<file path="config.mk">
export PLATFORM = asap7
export DESIGN_NAME = read_ctl_q
export DESIGN_NICKNAME = d
export VERILOG_FILES = /design/src/rtl/read_ctl_q.sv
export SDC_FILE = /design/constraint.sdc
export NUM_CORES = 1
export LEC_CHECK = 0
export BUFFER_PORTS_ARGS = -buffer_cell BUFx2_ASAP7_75t_R
export CAP_MARGIN = 20
export CORE_ASPECT_RATIO = 0.7
export CORE_MARGIN = 2
export CORE_UTILIZATION = 55
export CORNER = TC
export DETAILED_ROUTE_END_ITERATION = 10
export PLACE_DENSITY = 0.75
export REMOVE_ABC_BUFFERS = 1
export SETUP_SLACK_MARGIN = 30.0
export SLEW_MARGIN = 20
export SYNTH_ARGS = -nofsm -noshare
export SYNTH_HDL_FRONTEND = slang
export SYNTH_SLANG_ARGS = --single-unit
</file>
<file path="constraint.sdc">
# times in ps, capacitances in fF
create_clock -name tb_clk -period 450 [get_ports tb_clk]
set_input_delay 67.5 -clock tb_clk [delete_from_list [all_inputs] [get_ports tb_clk]]
set_output_delay 67.5 -clock tb_clk [all_outputs]
set_load 0.5 [all_outputs]
</file>
<file path="src/rtl/read_ctl_q.sv">
// read_ctl_q: tracks outstanding bus reads and emits one result record per read.
// Read addresses queue up until a slave ack pairs them with data; paired records
// go to a first-word-fall-through result queue with a valid/ready output.
// Optional READ_CTL_Q_TIMEOUT_EN: an outstanding read with no ack for TMO cycles
// is retired as a timeout record {adr, dat=0, tmo=1}.
module read_ctl_q #(
  parameter int AW    = 8,
  parameter int DW    = 8,
  parameter int DEPTH = 4,
  parameter int TMO   = 16
) (
  input  logic                     tb_clk,
  input  logic                     tb_rst,
  input  logic                     stb_i,
  input  logic                     we_i,
  input  logic [AW-1:0]            adr_i,
  input  logic                     ack_i,
  input  logic [DW-1:0]            dat_i,
  output logic                     out_valid,
  input  logic                     out_ready,
  output logic [AW-1:0]            out_adr,
  output logic [DW-1:0]            out_dat,
  output logic                     out_tmo,
  output logic [$clog2(DEPTH):0]   pend_cnt,
  output logic                     ovf
);
  localparam int PW = $clog2(DEPTH);

  typedef enum logic {IDLE = 1'b0, WAIT = 1'b1} state_t;

  state_t          state_q, state_d;
  logic            in_wait;

  logic [AW-1:0]   pq_mem_q [DEPTH];
  logic [AW-1:0]   pq_mem_d [DEPTH];
  logic [PW:0]     pq_wr_q, pq_wr_d, pq_rd_q, pq_rd_d;
  logic [AW-1:0]   rq_adr_q [DEPTH];
  logic [AW-1:0]   rq_adr_d [DEPTH];
  logic [DW-1:0]   rq_dat_q [DEPTH];
  logic [DW-1:0]   rq_dat_d [DEPTH];
  logic [PW:0]     rq_wr_q, rq_wr_d, rq_rd_q, rq_rd_d;
  logic            ovf_q, ovf_d;

  logic pq_empty, pq_full, rq_empty, rq_full;
  logic pq_push_req, pq_push, pq_pop, pq_drop, ack_pop, tmo_pop;
  logic rq_push, rq_pop, rq_drop;

  // Queue status from the extra-MSB pointer scheme
  always_comb begin
    pq_empty = (pq_wr_q == pq_rd_q);
    pq_full  = (pq_wr_q[PW] != pq_rd_q[PW]) && (pq_wr_q[PW-1:0] == pq_rd_q[PW-1:0]);
    rq_empty = (rq_wr_q == rq_rd_q);
    rq_full  = (rq_wr_q[PW] != rq_rd_q[PW]) && (rq_wr_q[PW-1:0] == rq_rd_q[PW-1:0]);
  end

  // Push/pop decisions; ack only pairs with entries pending before this edge
  always_comb begin
    pq_push_req = stb_i & ~we_i;
    ack_pop     = ack_i & ~pq_empty;
    pq_pop      = ack_pop | tmo_pop;
    pq_push     = pq_push_req & (~pq_full | pq_pop);
    pq_drop     = pq_push_req & pq_full & ~pq_pop;
    rq_pop      = out_valid & out_ready;
    rq_push     = pq_pop & (~rq_full | rq_pop);
    rq_drop     = pq_pop & rq_full & ~rq_pop;
    ovf_d       = ovf_q | pq_drop | rq_drop;
  end

  // Pending queue next state
  always_comb begin
    pq_mem_d = pq_mem_q;
    pq_wr_d  = pq_wr_q;
    pq_rd_d  = pq_rd_q;
    if (pq_push) begin
      pq_mem_d[pq_wr_q[PW-1:0]] = adr_i;
      pq_wr_d = pq_wr_q + 1'b1;
    end
    if (pq_pop) pq_rd_d = pq_rd_q + 1'b1;
  end

  // Result queue next state; timeout records carry zero data
  always_comb begin
    rq_adr_d = rq_adr_q;
    rq_dat_d = rq_dat_q;
    rq_wr_d  = rq_wr_q;
    rq_rd_d  = rq_rd_q;
    if (rq_push) begin
      rq_adr_d[rq_wr_q[PW-1:0]] = pq_mem_q[pq_rd_q[PW-1:0]];
      rq_dat_d[rq_wr_q[PW-1:0]] = ack_pop ? dat_i : '0;
      rq_wr_d = rq_wr_q + 1'b1;
    end
    if (rq_pop) rq_rd_d = rq_rd_q + 1'b1;
  end

  // Queue and flag registers
  always_ff @(posedge tb_clk or posedge tb_rst) begin
    if (tb_rst) begin
      pq_mem_q <= '{default: '0};
      pq_wr_q  <= '0;
      pq_rd_q  <= '0;
      rq_adr_q <= '{default: '0};
      rq_dat_q <= '{default: '0};
      rq_wr_q  <= '0;
      rq_rd_q  <= '0;
      ovf_q    <= 1'b0;
    end else begin
      pq_mem_q <= pq_mem_d;
      pq_wr_q  <= pq_wr_d;
      pq_rd_q  <= pq_rd_d;
      rq_adr_q <= rq_adr_d;
      rq_dat_q <= rq_dat_d;
      rq_wr_q  <= rq_wr_d;
      rq_rd_q  <= rq_rd_d;
      ovf_q    <= ovf_d;
    end
  end

  // Tracker FSM state register
  always_ff @(posedge tb_clk or posedge tb_rst) begin
    if (tb_rst) state_q <= IDLE;
    else        state_q <= state_d;
  end

  // Tracker FSM next state
  always_comb begin
    state_d = state_q;
    case (state_q)
      IDLE: if (pq_push) state_d = WAIT;
      WAIT: if (pq_pop && !pq_push && pend_cnt == (PW+1)'(1)) state_d = IDLE;
      default: state_d = IDLE;
    endcase
  end

  // Tracker FSM outputs
  always_comb begin
    in_wait = (state_q == WAIT);
  end

`ifdef READ_CTL_Q_TIMEOUT_EN
  localparam int CW = (TMO > 2) ? $clog2(TMO) : 1;
  logic [CW-1:0] tmo_cnt_q, tmo_cnt_d;
  logic          rq_tmo_q [DEPTH];
  logic          rq_tmo_d [DEPTH];

  // Expiry yields to a same-cycle ack
  always_comb begin
    tmo_pop = in_wait & ~ack_i & (tmo_cnt_q == CW'(TMO-1));
    if (ack_i || tmo_pop || state_d == IDLE) tmo_cnt_d = '0;
    else if (in_wait)                         tmo_cnt_d = tmo_cnt_q + 1'b1;
    else                                      tmo_cnt_d = tmo_cnt_q;
  end

  // Timeout flag storage alongside each result
  always_comb begin
    rq_tmo_d = rq_tmo_q;
    if (rq_push) rq_tmo_d[rq_wr_q[PW-1:0]] = ~ack_pop;
  end

  // Timeout counter and flag registers
  always_ff @(posedge tb_clk or posedge tb_rst) begin
    if (tb_rst) begin
      tmo_cnt_q <= '0;
      rq_tmo_q  <= '{default: 1'b0};
    end else begin
      tmo_cnt_q <= tmo_cnt_d;
      rq_tmo_q  <= rq_tmo_d;
    end
  end

  assign out_tmo = out_valid & rq_tmo_q[rq_rd_q[PW-1:0]];
`else
  assign tmo_pop = 1'b0;
  assign out_tmo = 1'b0;
`endif

  // Head of the result queue falls through; zero when nothing is held
  always_comb begin
    out_valid = ~rq_empty;
    out_adr   = out_valid ? rq_adr_q[rq_rd_q[PW-1:0]] : '0;
    out_dat   = out_valid ? rq_dat_q[rq_rd_q[PW-1:0]] : '0;
    pend_cnt  = pq_wr_q - pq_rd_q;
    ovf       = ovf_q;
  end

endmodule

</file>
<file path="asap7_excerpts/config.mk">
# Some lines of asap7/config.mk
# The design's config.mk overrides what is set with ?=.
export DONT_USE_CELLS          = *x1p*_ASAP7* *xp*_ASAP7*
export DONT_USE_CELLS          += SDF* ICG*
export IO_PLACER_H             ?= M4
export IO_PLACER_V             ?= M5
export MIN_ROUTING_LAYER       ?= M2
export MIN_CLK_ROUTING_LAYER   ?= M4
export MAX_ROUTING_LAYER       ?= M7
</file>
<file path="asap7_excerpts/tech.lef">
# Some lines of asap7/lef/asap7_tech_1x_201209.lef
LAYER M1
  TYPE ROUTING ;
  DIRECTION VERTICAL ;
  PITCH 0.036 ;
  WIDTH 0.018 ;
END M1
LAYER M2
  TYPE ROUTING ;
  DIRECTION HORIZONTAL ;
  WIDTH 0.018 ;
  PITCH 0.045 0.036 ;
END M2
LAYER M3
  TYPE ROUTING ;
  DIRECTION VERTICAL ;
  PITCH 0.036 ;
  WIDTH 0.018 ;
END M3
LAYER M4
  TYPE ROUTING ;
  DIRECTION HORIZONTAL ;
  PITCH 0.048 ;
  WIDTH 0.024 ;
END M4
LAYER M5
  TYPE ROUTING ;
  DIRECTION VERTICAL ;
  PITCH 0.048 ;
  WIDTH 0.024 ;
END M5
LAYER M6
  TYPE ROUTING ;
  DIRECTION HORIZONTAL ;
  PITCH 0.064 ;
  WIDTH 0.032 ;
END M6
LAYER M7
  TYPE ROUTING ;
  DIRECTION VERTICAL ;
  PITCH 0.064 ;
  WIDTH 0.032 ;
  TYPE ROUTING ;
  DIRECTION VERTICAL ;
END M7
# Some lines of asap7/lef/asap7sc7p5t_28_R_1x_220121a.lef
SITE asap7sc7p5t
  CLASS CORE ;
  SIZE 0.054 BY 0.270 ;
END asap7sc7p5t
</file>
<file path="asap7_excerpts/setRC.tcl">
# Some lines of asap7/setRC.tcl
# Resistance in kohm and capacitance in fF, per um of wire. Final timing uses extracted values instead.
set_layer_rc -layer M2 -resistance 4.62311E-02 -capacitance 1.84542E-01
set_layer_rc -layer M3 -resistance 3.63251E-02 -capacitance 1.53955E-01
set_layer_rc -layer M4 -resistance 2.03083E-02 -capacitance 1.89434E-01
set_layer_rc -layer M5 -resistance 1.93005E-02 -capacitance 1.71593E-01
set_layer_rc -layer M6 -resistance 1.18619E-02 -capacitance 1.76146E-01
set_layer_rc -layer M7 -resistance 1.25311E-02 -capacitance 1.47030E-01
set_wire_rc -signal -resistance 3.23151E-02 -capacitance 1.73323E-01
set_wire_rc -clock -resistance 5.13971E-02 -capacitance 1.44549E-01
</file>
<file path="asap7_excerpts/cells.lib">
/* An excerpt, not the whole library; the values are those that the flow read. It holds, for a
   selection of cell families, the type with the most total area after synthesis. Some cells of the
   worst setup path after synthesis are included. Some of that path's arcs have their delay table,
   with only the index points near the path's slews and loads. Where several tables fit an arc's
   edges, the slowest sets its delay; tables that set no delay on this path are left out. Units and
   nominal conditions, the same in each file, are given once. Other cells, attributes and tables are
   omitted. */
/* asap7/lib/NLDM/asap7sc7p5t_INVBUF_RVT_TT_nldm_220122.lib.gz */
library (asap7sc7p5t_INVBUF_RVT_TT_nldm_211120) {
  delay_model : table_lookup;
  capacitive_load_unit (1,ff);
  leakage_power_unit : "1pW";
  time_unit : "1ps";
  voltage_unit : "1V";
  nom_temperature : 25;
  nom_voltage : 0.7;
  operating_conditions (PVT_0P7V_25C) {
    process : 1;
    temperature : 25;
    voltage : 0.7;
  }
  lu_table_template (delay_template_7x7_x1) {
    variable_1 : input_net_transition;
    variable_2 : total_output_net_capacitance;
  }
  cell (BUFx12f_ASAP7_75t_R) {
    area : 0.26244;
    pin (Y) {
      direction : output;
      function : "A";
      timing () {
        related_pin : "A";
        timing_sense : positive_unate;
        timing_type : combinational;
        cell_fall (delay_template_7x7_x1) {
          index_1 ("20, 40");
          index_2 ("5.76, 11.52");
          values ( \
            "21.6225, 23.9807", \
            "27.5888, 30.0249" \
          );
        }
      }
    }
    pin (A) {
      direction : input;
      capacitance : 2.34288;
    }
  }
  cell (BUFx2_ASAP7_75t_R) {
    area : 0.0729;
    pin (Y) {
      direction : output;
      function : "A";
      timing () {
        related_pin : "A";
        timing_sense : positive_unate;
        timing_type : combinational;
        cell_fall (delay_template_7x7_x1) {
          index_1 ("10, 20, 40, 80");
          index_2 ("2.88, 5.76, 11.52");
          values ( \
            "23.2247, 28.4881, 38.1668", \
            "26.8191, 32.0155, 41.7962", \
            "33.4216, 38.7057, 48.4234", \
            "42.5447, 48.1008, 57.9234" \
          );
        }
      }
    }
    pin (A) {
      direction : input;
      capacitance : 0.534279;
    }
  }
  cell (INVx1_ASAP7_75t_R) {
    area : 0.04374;
    leakage_power () {
      value : 51.1588;
    }
    pin (Y) {
      direction : output;
      function : "!A";
    }
    pin (A) {
      direction : input;
      capacitance : 0.619928;
    }
  }
}
/* asap7/lib/NLDM/asap7sc7p5t_OA_RVT_TT_nldm_211120.lib.gz */
library (asap7sc7p5t_OA_RVT_TT_nldm_211120) {
  lu_table_template (delay_template_7x7_x1) {
    variable_1 : input_net_transition;
    variable_2 : total_output_net_capacitance;
  }
  cell (OA21x2_ASAP7_75t_R) {
    area : 0.10206;
    leakage_power () {
      value : 177.822;
    }
    pin (Y) {
      direction : output;
      function : "(A1 * B) + (A2 * B)";
      timing () {
        related_pin : "B";
        timing_sense : positive_unate;
        timing_type : combinational;
        when : "(A1 * !A2)";
        cell_fall (delay_template_7x7_x1) {
          index_1 ("10, 20, 40");
          index_2 ("1.44, 2.88");
          values ( \
            "18.7101, 21.695", \
            "22.3075, 25.2924", \
            "28.3945, 31.4929" \
          );
        }
      }
    }
    pin (A1) {
      direction : input;
      capacitance : 0.554684;
    }
    pin (A2) {
      direction : input;
      capacitance : 0.584891;
    }
    pin (B) {
      direction : input;
      capacitance : 0.572654;
    }
  }
}
/* asap7/lib/NLDM/asap7sc7p5t_SEQ_RVT_TT_nldm_220123.lib */
library (asap7sc7p5t_SEQ_RVT_TT_nldm_220123) {
  lu_table_template (delay_template_7x7) {
    variable_1 : input_net_transition;
    variable_2 : total_output_net_capacitance;
  }
  cell (DFFASRHQNx1_ASAP7_75t_R) {
    area : 0.37908;
    leakage_power () {
      value : 288.555;
    }
    pin (QN) {
      direction : output;
      function : "IQN";
      timing () {
        related_pin : "CLK";
        timing_sense : non_unate;
        timing_type : rising_edge;
        cell_fall (delay_template_7x7) {
          index_1 ("5, 10");
          index_2 ("0.72, 1.44, 2.88");
          values ( \
            "52.3163, 58.133, 67.2161", \
            "54.0278, 59.8579, 68.9454" \
          );
        }
      }
    }
    pin (CLK) {
      direction : input;
      capacitance : 0.462899;
    }
    pin (D) {
      direction : input;
      capacitance : 0.561679;
    }
    pin (RESETN) {
      direction : input;
      capacitance : 0.73979;
    }
    pin (SETN) {
      direction : input;
      capacitance : 1.07945;
    }
    ff (IQN,IQNN) {
      clear : "!SETN";
      clocked_on : "CLK";
      next_state : "!D";
      preset : "!RESETN";
    }
  }
}
/* asap7/lib/NLDM/asap7sc7p5t_SIMPLE_RVT_TT_nldm_211120.lib.gz */
library (asap7sc7p5t_SIMPLE_RVT_TT_nldm_211120) {
  lu_table_template (delay_template_7x7_x1) {
    variable_1 : input_net_transition;
    variable_2 : total_output_net_capacitance;
  }
  cell (AND4x1_ASAP7_75t_R) {
    area : 0.10206;
    leakage_power () {
      value : 92.1278;
    }
    pin (Y) {
      direction : output;
      function : "(A * B * C * D)";
    }
    pin (A) {
      direction : input;
      capacitance : 0.59462;
    }
    pin (B) {
      direction : input;
      capacitance : 0.552521;
    }
    pin (C) {
      direction : input;
      capacitance : 0.549304;
    }
    pin (D) {
      direction : input;
      capacitance : 0.567779;
    }
  }
  cell (NAND2x1_ASAP7_75t_R) {
    area : 0.08748;
    leakage_power () {
      value : 91.2355;
    }
    pin (Y) {
      direction : output;
      function : "(!A) + (!B)";
    }
    pin (A) {
      direction : input;
      capacitance : 0.990183;
    }
    pin (B) {
      direction : input;
      capacitance : 0.990331;
    }
  }
  cell (OR3x1_ASAP7_75t_R) {
    area : 0.08748;
    pin (Y) {
      direction : output;
      function : "(A) + (B) + (C)";
      timing () {
        related_pin : "B";
        timing_sense : positive_unate;
        timing_type : combinational;
        cell_fall (delay_template_7x7_x1) {
          index_1 ("5, 10, 20");
          index_2 ("0.72, 1.44, 2.88");
          values ( \
            "27.4302, 31.0292, 36.947", \
            "28.5706, 32.1562, 38.094", \
            "30.9661, 34.5532, 40.4876" \
          );
        }
      }
    }
    pin (A) {
      direction : input;
      capacitance : 0.591509;
    }
    pin (B) {
      direction : input;
      capacitance : 0.553062;
    }
    pin (C) {
      direction : input;
      capacitance : 0.553348;
    }
  }
  cell (XOR2x1_ASAP7_75t_R) {
    area : 0.17496;
    pin (Y) {
      direction : output;
      function : "(A * !B) + (!A * B)";
      timing () {
        related_pin : "B";
        timing_sense : positive_unate;
        timing_type : combinational;
        when : "!A";
        cell_fall (delay_template_7x7_x1) {
          index_1 ("10, 20");
          index_2 ("0.72, 1.44");
          values ( \
            "23.4832, 25.4951", \
            "26.6761, 28.7041" \
          );
        }
      }
    }
    pin (A) {
      direction : input;
      capacitance : 1.519;
    }
    pin (B) {
      direction : input;
      capacitance : 1.52258;
    }
  }
}
</file>
Yosys cells after proc, flatten, opt, wreduce, memory -nomap -nowiden

Cells that the tools add are included.

$add $sub $neg: 5
Order comparisons: 6
Eq/ne operators: 6
Multiplexer cells: 19
Bitwise gates (word level): 24
Reductions and logical operators: 4

Operators with widths:

| kind                                                     | number |
|---|---|
| bitwise mux 32 bit                                       | 3 |
| two-way mux 8 bit                                        | 11 |
| binary-select mux 8 bit (select 2 bit)                   | 3 |
| demux 8 bit (select 2 bit)                               | 2 |
| adder 3 x 1 -> 3 bit, second input constant              | 4 |
| greater-or-equal comparator 3 bit, second input constant | 4 |
| NOT 2 -> 3 bit                                           | 4 |
| bitwise AND 1 bit                                        | 9 |
| NOT 1 bit                                                | 7 |
| == test 3 bit                                            | 2 |
| < comparator 3 x 1 -> 1 bit, second input constant       | 2 |
| == test 2 bit                                            | 2 |
| logical AND 1 bit                                        | 4 |
| OR 1 bit                                                 | 4 |
| subtractor 3 bit                                         | 1 |
| != test 1 bit                                            | 2 |

Register bits: 109
Input port bits: 22
Output and inout port bits: 22
Logic and storage cells: 81

Longest topological paths before layout

Depth in word-level cells: 7
Mapped depth: 8
Depth with buffers taken out: 5

Worst setup path after synthesis

No wires, ideal clock.

Kind: register to output
From: register rq_wr_q[0]
To: output port out_adr[0]
Arrival: 230.6 ps
Data required time: 382.5 ps
Setup slack: 151.9 ps
Stages on the path, launching flop included: 7
Buffers on the path: 3
Cells stage by stage: DFFASRHQNx1 BUFx12f XOR2x1 OR3x1 BUFx2 BUFx2 OA21x2

Cells in the longest elaborated chain, start to end: 2

Ends and longest elaborated chain:

| what                   | line | text |
|---|---|---|
| from (decl)            | 41   | `logic [PW:0] rq_wr_q, rq_wr_d, rq_rd_q, rq_rd_d;` |
| from (signal assigned) | 112  | `rq_wr_q <= rq_wr_d;` |
| == test 3 bit          | 52   | `rq_empty = (rq_wr_q == rq_rd_q);` |
| two-way mux 8 bit      | 179  | `out_adr = out_valid ? rq_adr_q[rq_rd_q[PW-1:0]] : '0;` |
| to (decl)              | 21   | `output logic [AW-1:0] out_adr,` |

Every way passes these cells.

Worst setup path in the final report

From: register rq_rd_q[1]
To: output port out_dat[0]

Cells in the longest elaborated chain, start to end: 5
Elaborated cells on any way between the ends: 6
Those cells by class: 1 x eq/ne; 4 x mux; 1 x bitwise

Ends and longest elaborated chain:

| what                                                  | line | text |
|---|---|---|
| from (decl)                                           | 41   |  |
| from (signal assigned)                                | 113  | `rq_rd_q <= rq_rd_d;` |
| NOT 2 -> 3 bit (implied by the code)                  | 180  | `out_dat = out_valid ? rq_dat_q[rq_rd_q[PW-1:0]] : '0;` |
| binary-select mux 8 bit (select 2 bit)                | 180  |  |
| two-way mux 8 bit (implied by the code) (2 in series) | 180  |  |
| two-way mux 8 bit (*)                                 | 180  |  |
| to (decl)                                             | 22   | `output logic [DW-1:0] out_dat,` |

Every way passes the cells marked *; elsewhere a longest branch is shown, timed or not. The select of a mux whose other input is x is not followed.

Cells and area after synthesis, for the excerpt's cell types

Cells by type:

| library cell                  | number | area (um^2) |
|---|---|---|
| DFFASRHQNx1                   | 109    | 41.320 |
| OA21x2                        | 83     | 8.471 |
| INVx1                         | 111    | 4.855 |
| NAND2x1                       | 55     | 4.811 |
| AND4x1                        | 35     | 3.572 |
| BUFx2                         | 32     | 2.333 |
| BUFx12f                       | 5      | 1.312 |
| OR3x1                         | 7      | 0.612 |
| XOR2x1                        | 1      | 0.175 |
| types not in the excerpt (27) | 217    | 25.369 |
| total                         | 655    | 92.831 |

Worst setup path after synthesis, arc by arc

No wires, ideal clock.

Kind: register to output
Launch clock arrival: 0.0 ps

Arcs:

| library cell | timing arc | edges      | input transition (ps) | output load (fF) | arc delay (ps) |
|---|---|---|---|---|---|
| DFFASRHQNx1  | CLK->QN    | rise->fall | 0.0                   | 2.34             | 62.1 |
| BUFx12f      | A->Y       | fall->fall | 34.3                  | 8.95             | 27.2 |
| XOR2x1       | B->Y       | fall->fall | 11.4                  | 1.10             | 25.0 |
| OR3x1        | B->Y       | fall->fall | 13.7                  | 1.09             | 31.3 |
| BUFx2        | A->Y       | fall->fall | 14.5                  | 5.99             | 30.5 |
| BUFx2        | A->Y       | fall->fall | 24.4                  | 5.59             | 33.2 |
| OA21x2       | B->Y       | fall->fall | 23.3                  | 0.50             | 21.3 |

Arrival: 230.6 ps
Data required time: 382.5 ps
Setup slack: 151.9 ps

==> impl_metrics.toml <==
[synthesis]
ys_types = 36
syn_avg_cell_area_um2 = 0.1417
synthTopCellsByArea = "DFFASRHQNx1 (45%), OA21x2 (9.1%), OA211x2 (6.2%), INVx1 (5.2%), NAND2x1 (5.2%)"
synth_adder_area_share = 0.002199
ys_seq_elements = 109
synth.largest_area_cell = "DFFASRHQNx1"
synth-xor-area-share = 0.03361
synth_compound_area_frac = 0.2296
netlist.area_leader.share = 0.4451
yosysWarningCount = 1
ys_seq_area_frac = 0.4451
yosys.area_share.simple = 0.1792
syn-cell-area_um2 = 92.83
synthCells = 655
synth_comb_area_leader = "compound AO/OA/AOI/OAI gates"

[pwr]
p_comb_frac = 0.582
clkPwrFrac = 0.090
power.density_nw_per_um2 = 17960
p_int_mw = 1.120
ir_drop_mv = 8.230
pwr-share-seq = 0.328
p_leak_nw = 63.32
p_sw_frac = 0.3832
power.switching_mw = 0.6958

[timing]
worstMarginPinSlew_ps = 188.7
min_period_over_period = 0.9032
slew_headroom = 0.4103
fin_crit_ps = 406.4
setup_tns_ps = 0
finalHoldViolCount = 0
slew_violations = 0
rsz0062_at_grt = "no"
fmax_mhz = 2461
fin_worst_skew_ps = 6.515
final-setup-viol-count = 0

[setup_path]
slowest_delay_ps = 89
path_buf_inv = 2
r2r_cells = 4
reg2reg_slack_ps = 83
crit_path_start = "rq_rd_q[1]"
required_ps = 383
start_kind = "flip-flop"
cp_top_family = "flip-flops"
r2r_start = "pq_rd_q[0]"
crit_cells = 4
crit_path_max_fanout = 48
criticalPathCategory = "reg2out"
r2r_end = "rq_wr_q[1]"
slowest_stage = "DFFASRHQNx1"
crit_end = "out_dat[0]"
crit_chain = "BUFx5 > OA211x2 > OA21x2 > BUFx2"
arrival_ps = 339
crit_path_end_kind = "output pin"

[final_layout]
fillers = 849
area_delta_synth_final_pct = 8.874
multi_input_area_um2 = 41.29
n_antenna_cell = 0
drive_gt1_frac = 0.3338
regArea_um2 = 41.32
num-nets-final = 803
stdcell_count = 863
layout_common_cells = "INVx1 (109), DFFASRHQNx1 (109), TIEHIx1 (109)"

[route]
m3RoutedLength_um = 892
drt-total-wl_mm = 1.905
viasPerCell = 7.771
drtPass1Iterations = 4
m4_length_um = 279
antenna_left = 0
drt-initial-drc-count = 234
drc = 0
detail_route.wl_per_cell_um = 2.207
dr.max_layer_used = "M5"
drt-m2-wl_um = 687
vias = 6706

[clock_tree]
cts_tree = "done"
cts_buffers = 9
cts-root-buf = "BUFx4"
h-tree-depth = 3
clock_sinks = 109
insertion_delay_ps = 70
clockBufferDepth = 2
ctsHoldBuffers = 0
clk_pin_slew_ps = 33

[floorplan]
die_h_um = 14.87
dieArea_um2 = 290.4
floorplan.initialDensity = 0.5708
fp.dieW_um = 19.53
io_pins = 44
core_area_um2 = 162.6
rows = 39

[run_status]
status = "finished, final reports clean"

[global_routing]
grt_pass1_wl_mm = 3.066
grt_max_degree = 59
groute.usage.overall = 0.07916
grt_overflow_total = 0
grt_pass1_vias = 6005

[placed_design]
portBuffers = 42
post-place-cells = 842
gp_congestion = 0.6108
hpwl_mm = 1.380

[min_path]
worst_hold_path_type = "in2reg"

[flow_run]
drv_cap = 0
[through the flow]
stage	setup WS, ps	area (um^2)	utilization	total power, mW	hold slack [ps]
finish	43.58	101.1	0.6215	1.816	19.08
global route	31.25	101.1	0.6215	1.888	14.84
CTS	30.45	100.6	0.6185	1.808	18.01
detailed placement	86.67	98.69	0.6069	1.649	69.95
global placement	88.74	98.69	0.6069	1.632	69.88
floorplan	-120.6	92.34	-	1.446	67.66
[power groups by stage]
stage	combinational (mW)	sequential, mW	clock (mW)
6_report	1.06	0.595	0.163
5_1_grt	1.11	0.603	0.173
4_1_cts	1.04	0.600	0.166
3_5_place_dp	1.04	0.610	0
3_3_place_gp	1.02	0.607	0
2_1_floorplan	0.801	0.645	0
[synth_stat cells]
cell / number
INVx1: 111
DFFASRHQNx1: 109
OA21x2: 83
NAND2x1: 55
OA211x2: 49
AO21x1: 39
AND4x1: 35
BUFx2: 32
OR5x1: 24
OR4x1: 20
AO21x2: 10
OR2x2: 10
AO31x2: 9
XNOR2x2: 9
BUFx3: 7
OR3x1: 7
AND2x2: 5
BUFx12f: 5
BUFx6f: 5
XOR2x2: 5
XNOR2x1: 4
AND3x4: 3
NOR2x1: 3
AND3x1: 2
BUFx4f: 2
NOR3x1: 2
AND4x2: 1
AO221x1: 1
AOI21x1: 1
FAx1: 1
INVx3: 1
OA31x2: 1
OAI21x1: 1
TIEHIx1: 1
TIELOx1: 1
XOR2x1: 1
[worst min path at each step]
| stage | start | end | depth (start not counted) |
|---|---|---|---|
| 6_report | adr_i[6] | pq_mem_q[30] | 2 |
| 3_3_place_gp | rq_dat_q[3] | rq_dat_q[3] | 2 |
| 5_1_grt | adr_i[6] | pq_mem_q[14] | 2 |
| 4_1_cts | adr_i[1] | pq_mem_q[25] | 2 |
| 2_1_floorplan | rq_dat_q[0] | rq_dat_q[0] | 2 |
| 3_5_place_dp | rq_dat_q[15] | rq_dat_q[15] | 2 |
[worst reg2reg max path: cells and delay by family (launching register included)]
family | cells | stage delay [ps]
XOR/XNOR | 1 | 48
AO/OA/AOI/OAI | 2 | 121
AND/OR/NAND/NOR | 1 | 92
flip-flops | 1 | 103
[logic make-up (layout without fill, tap and decap cells)]
logic type      after synthesis  count (layout)
buf+inv                     163             185
fa+ha+maj                     1               1
simple gates                167             167
compound gates              194             194
flops                       109             109
xor+xnor                     19              19
other cells                   2             110
[registers in the layout, summed over array words and instances, names as in the netlist]
register  flops
ovf           1
pq_mem_q     32
rq_wr_q       3
pq_wr_q       3
pq_rd_q       3
rq_rd_q       3
rq_dat_q     32
rq_adr_q     32
[metal layers]
metal  track usage  vias up
M6               0        0
M4         0.02455       50
M5         0.01692        0
M3          0.1473      599
M7               0        -
M1               -     2387
M2          0.1990     3670
[area by class of cell]
class | count | area share
Tap cell | 78 | 0.02250
Sequential cell | 109 | 0.4088
Inverter | 112 | 0.04919
Clock buffer | 13 | 0.01558
Multi-Input combinational cell | 381 | 0.4085
Clock inverter | 3 | 0.003029
Timing Repair Buffer | 57 | 0.04472
Tie cell | 110 | 0.04761
[timing repair]
| item | 4_1_cts | 5_1_grt |
|---|---|---|
| gates resized for setup | 1 | 4 |
| setup endpoints to repair | 17 | 18 |
| setup buffers | 0 | 5 |
No activity file was read; power rests on OpenSTA's default activity.
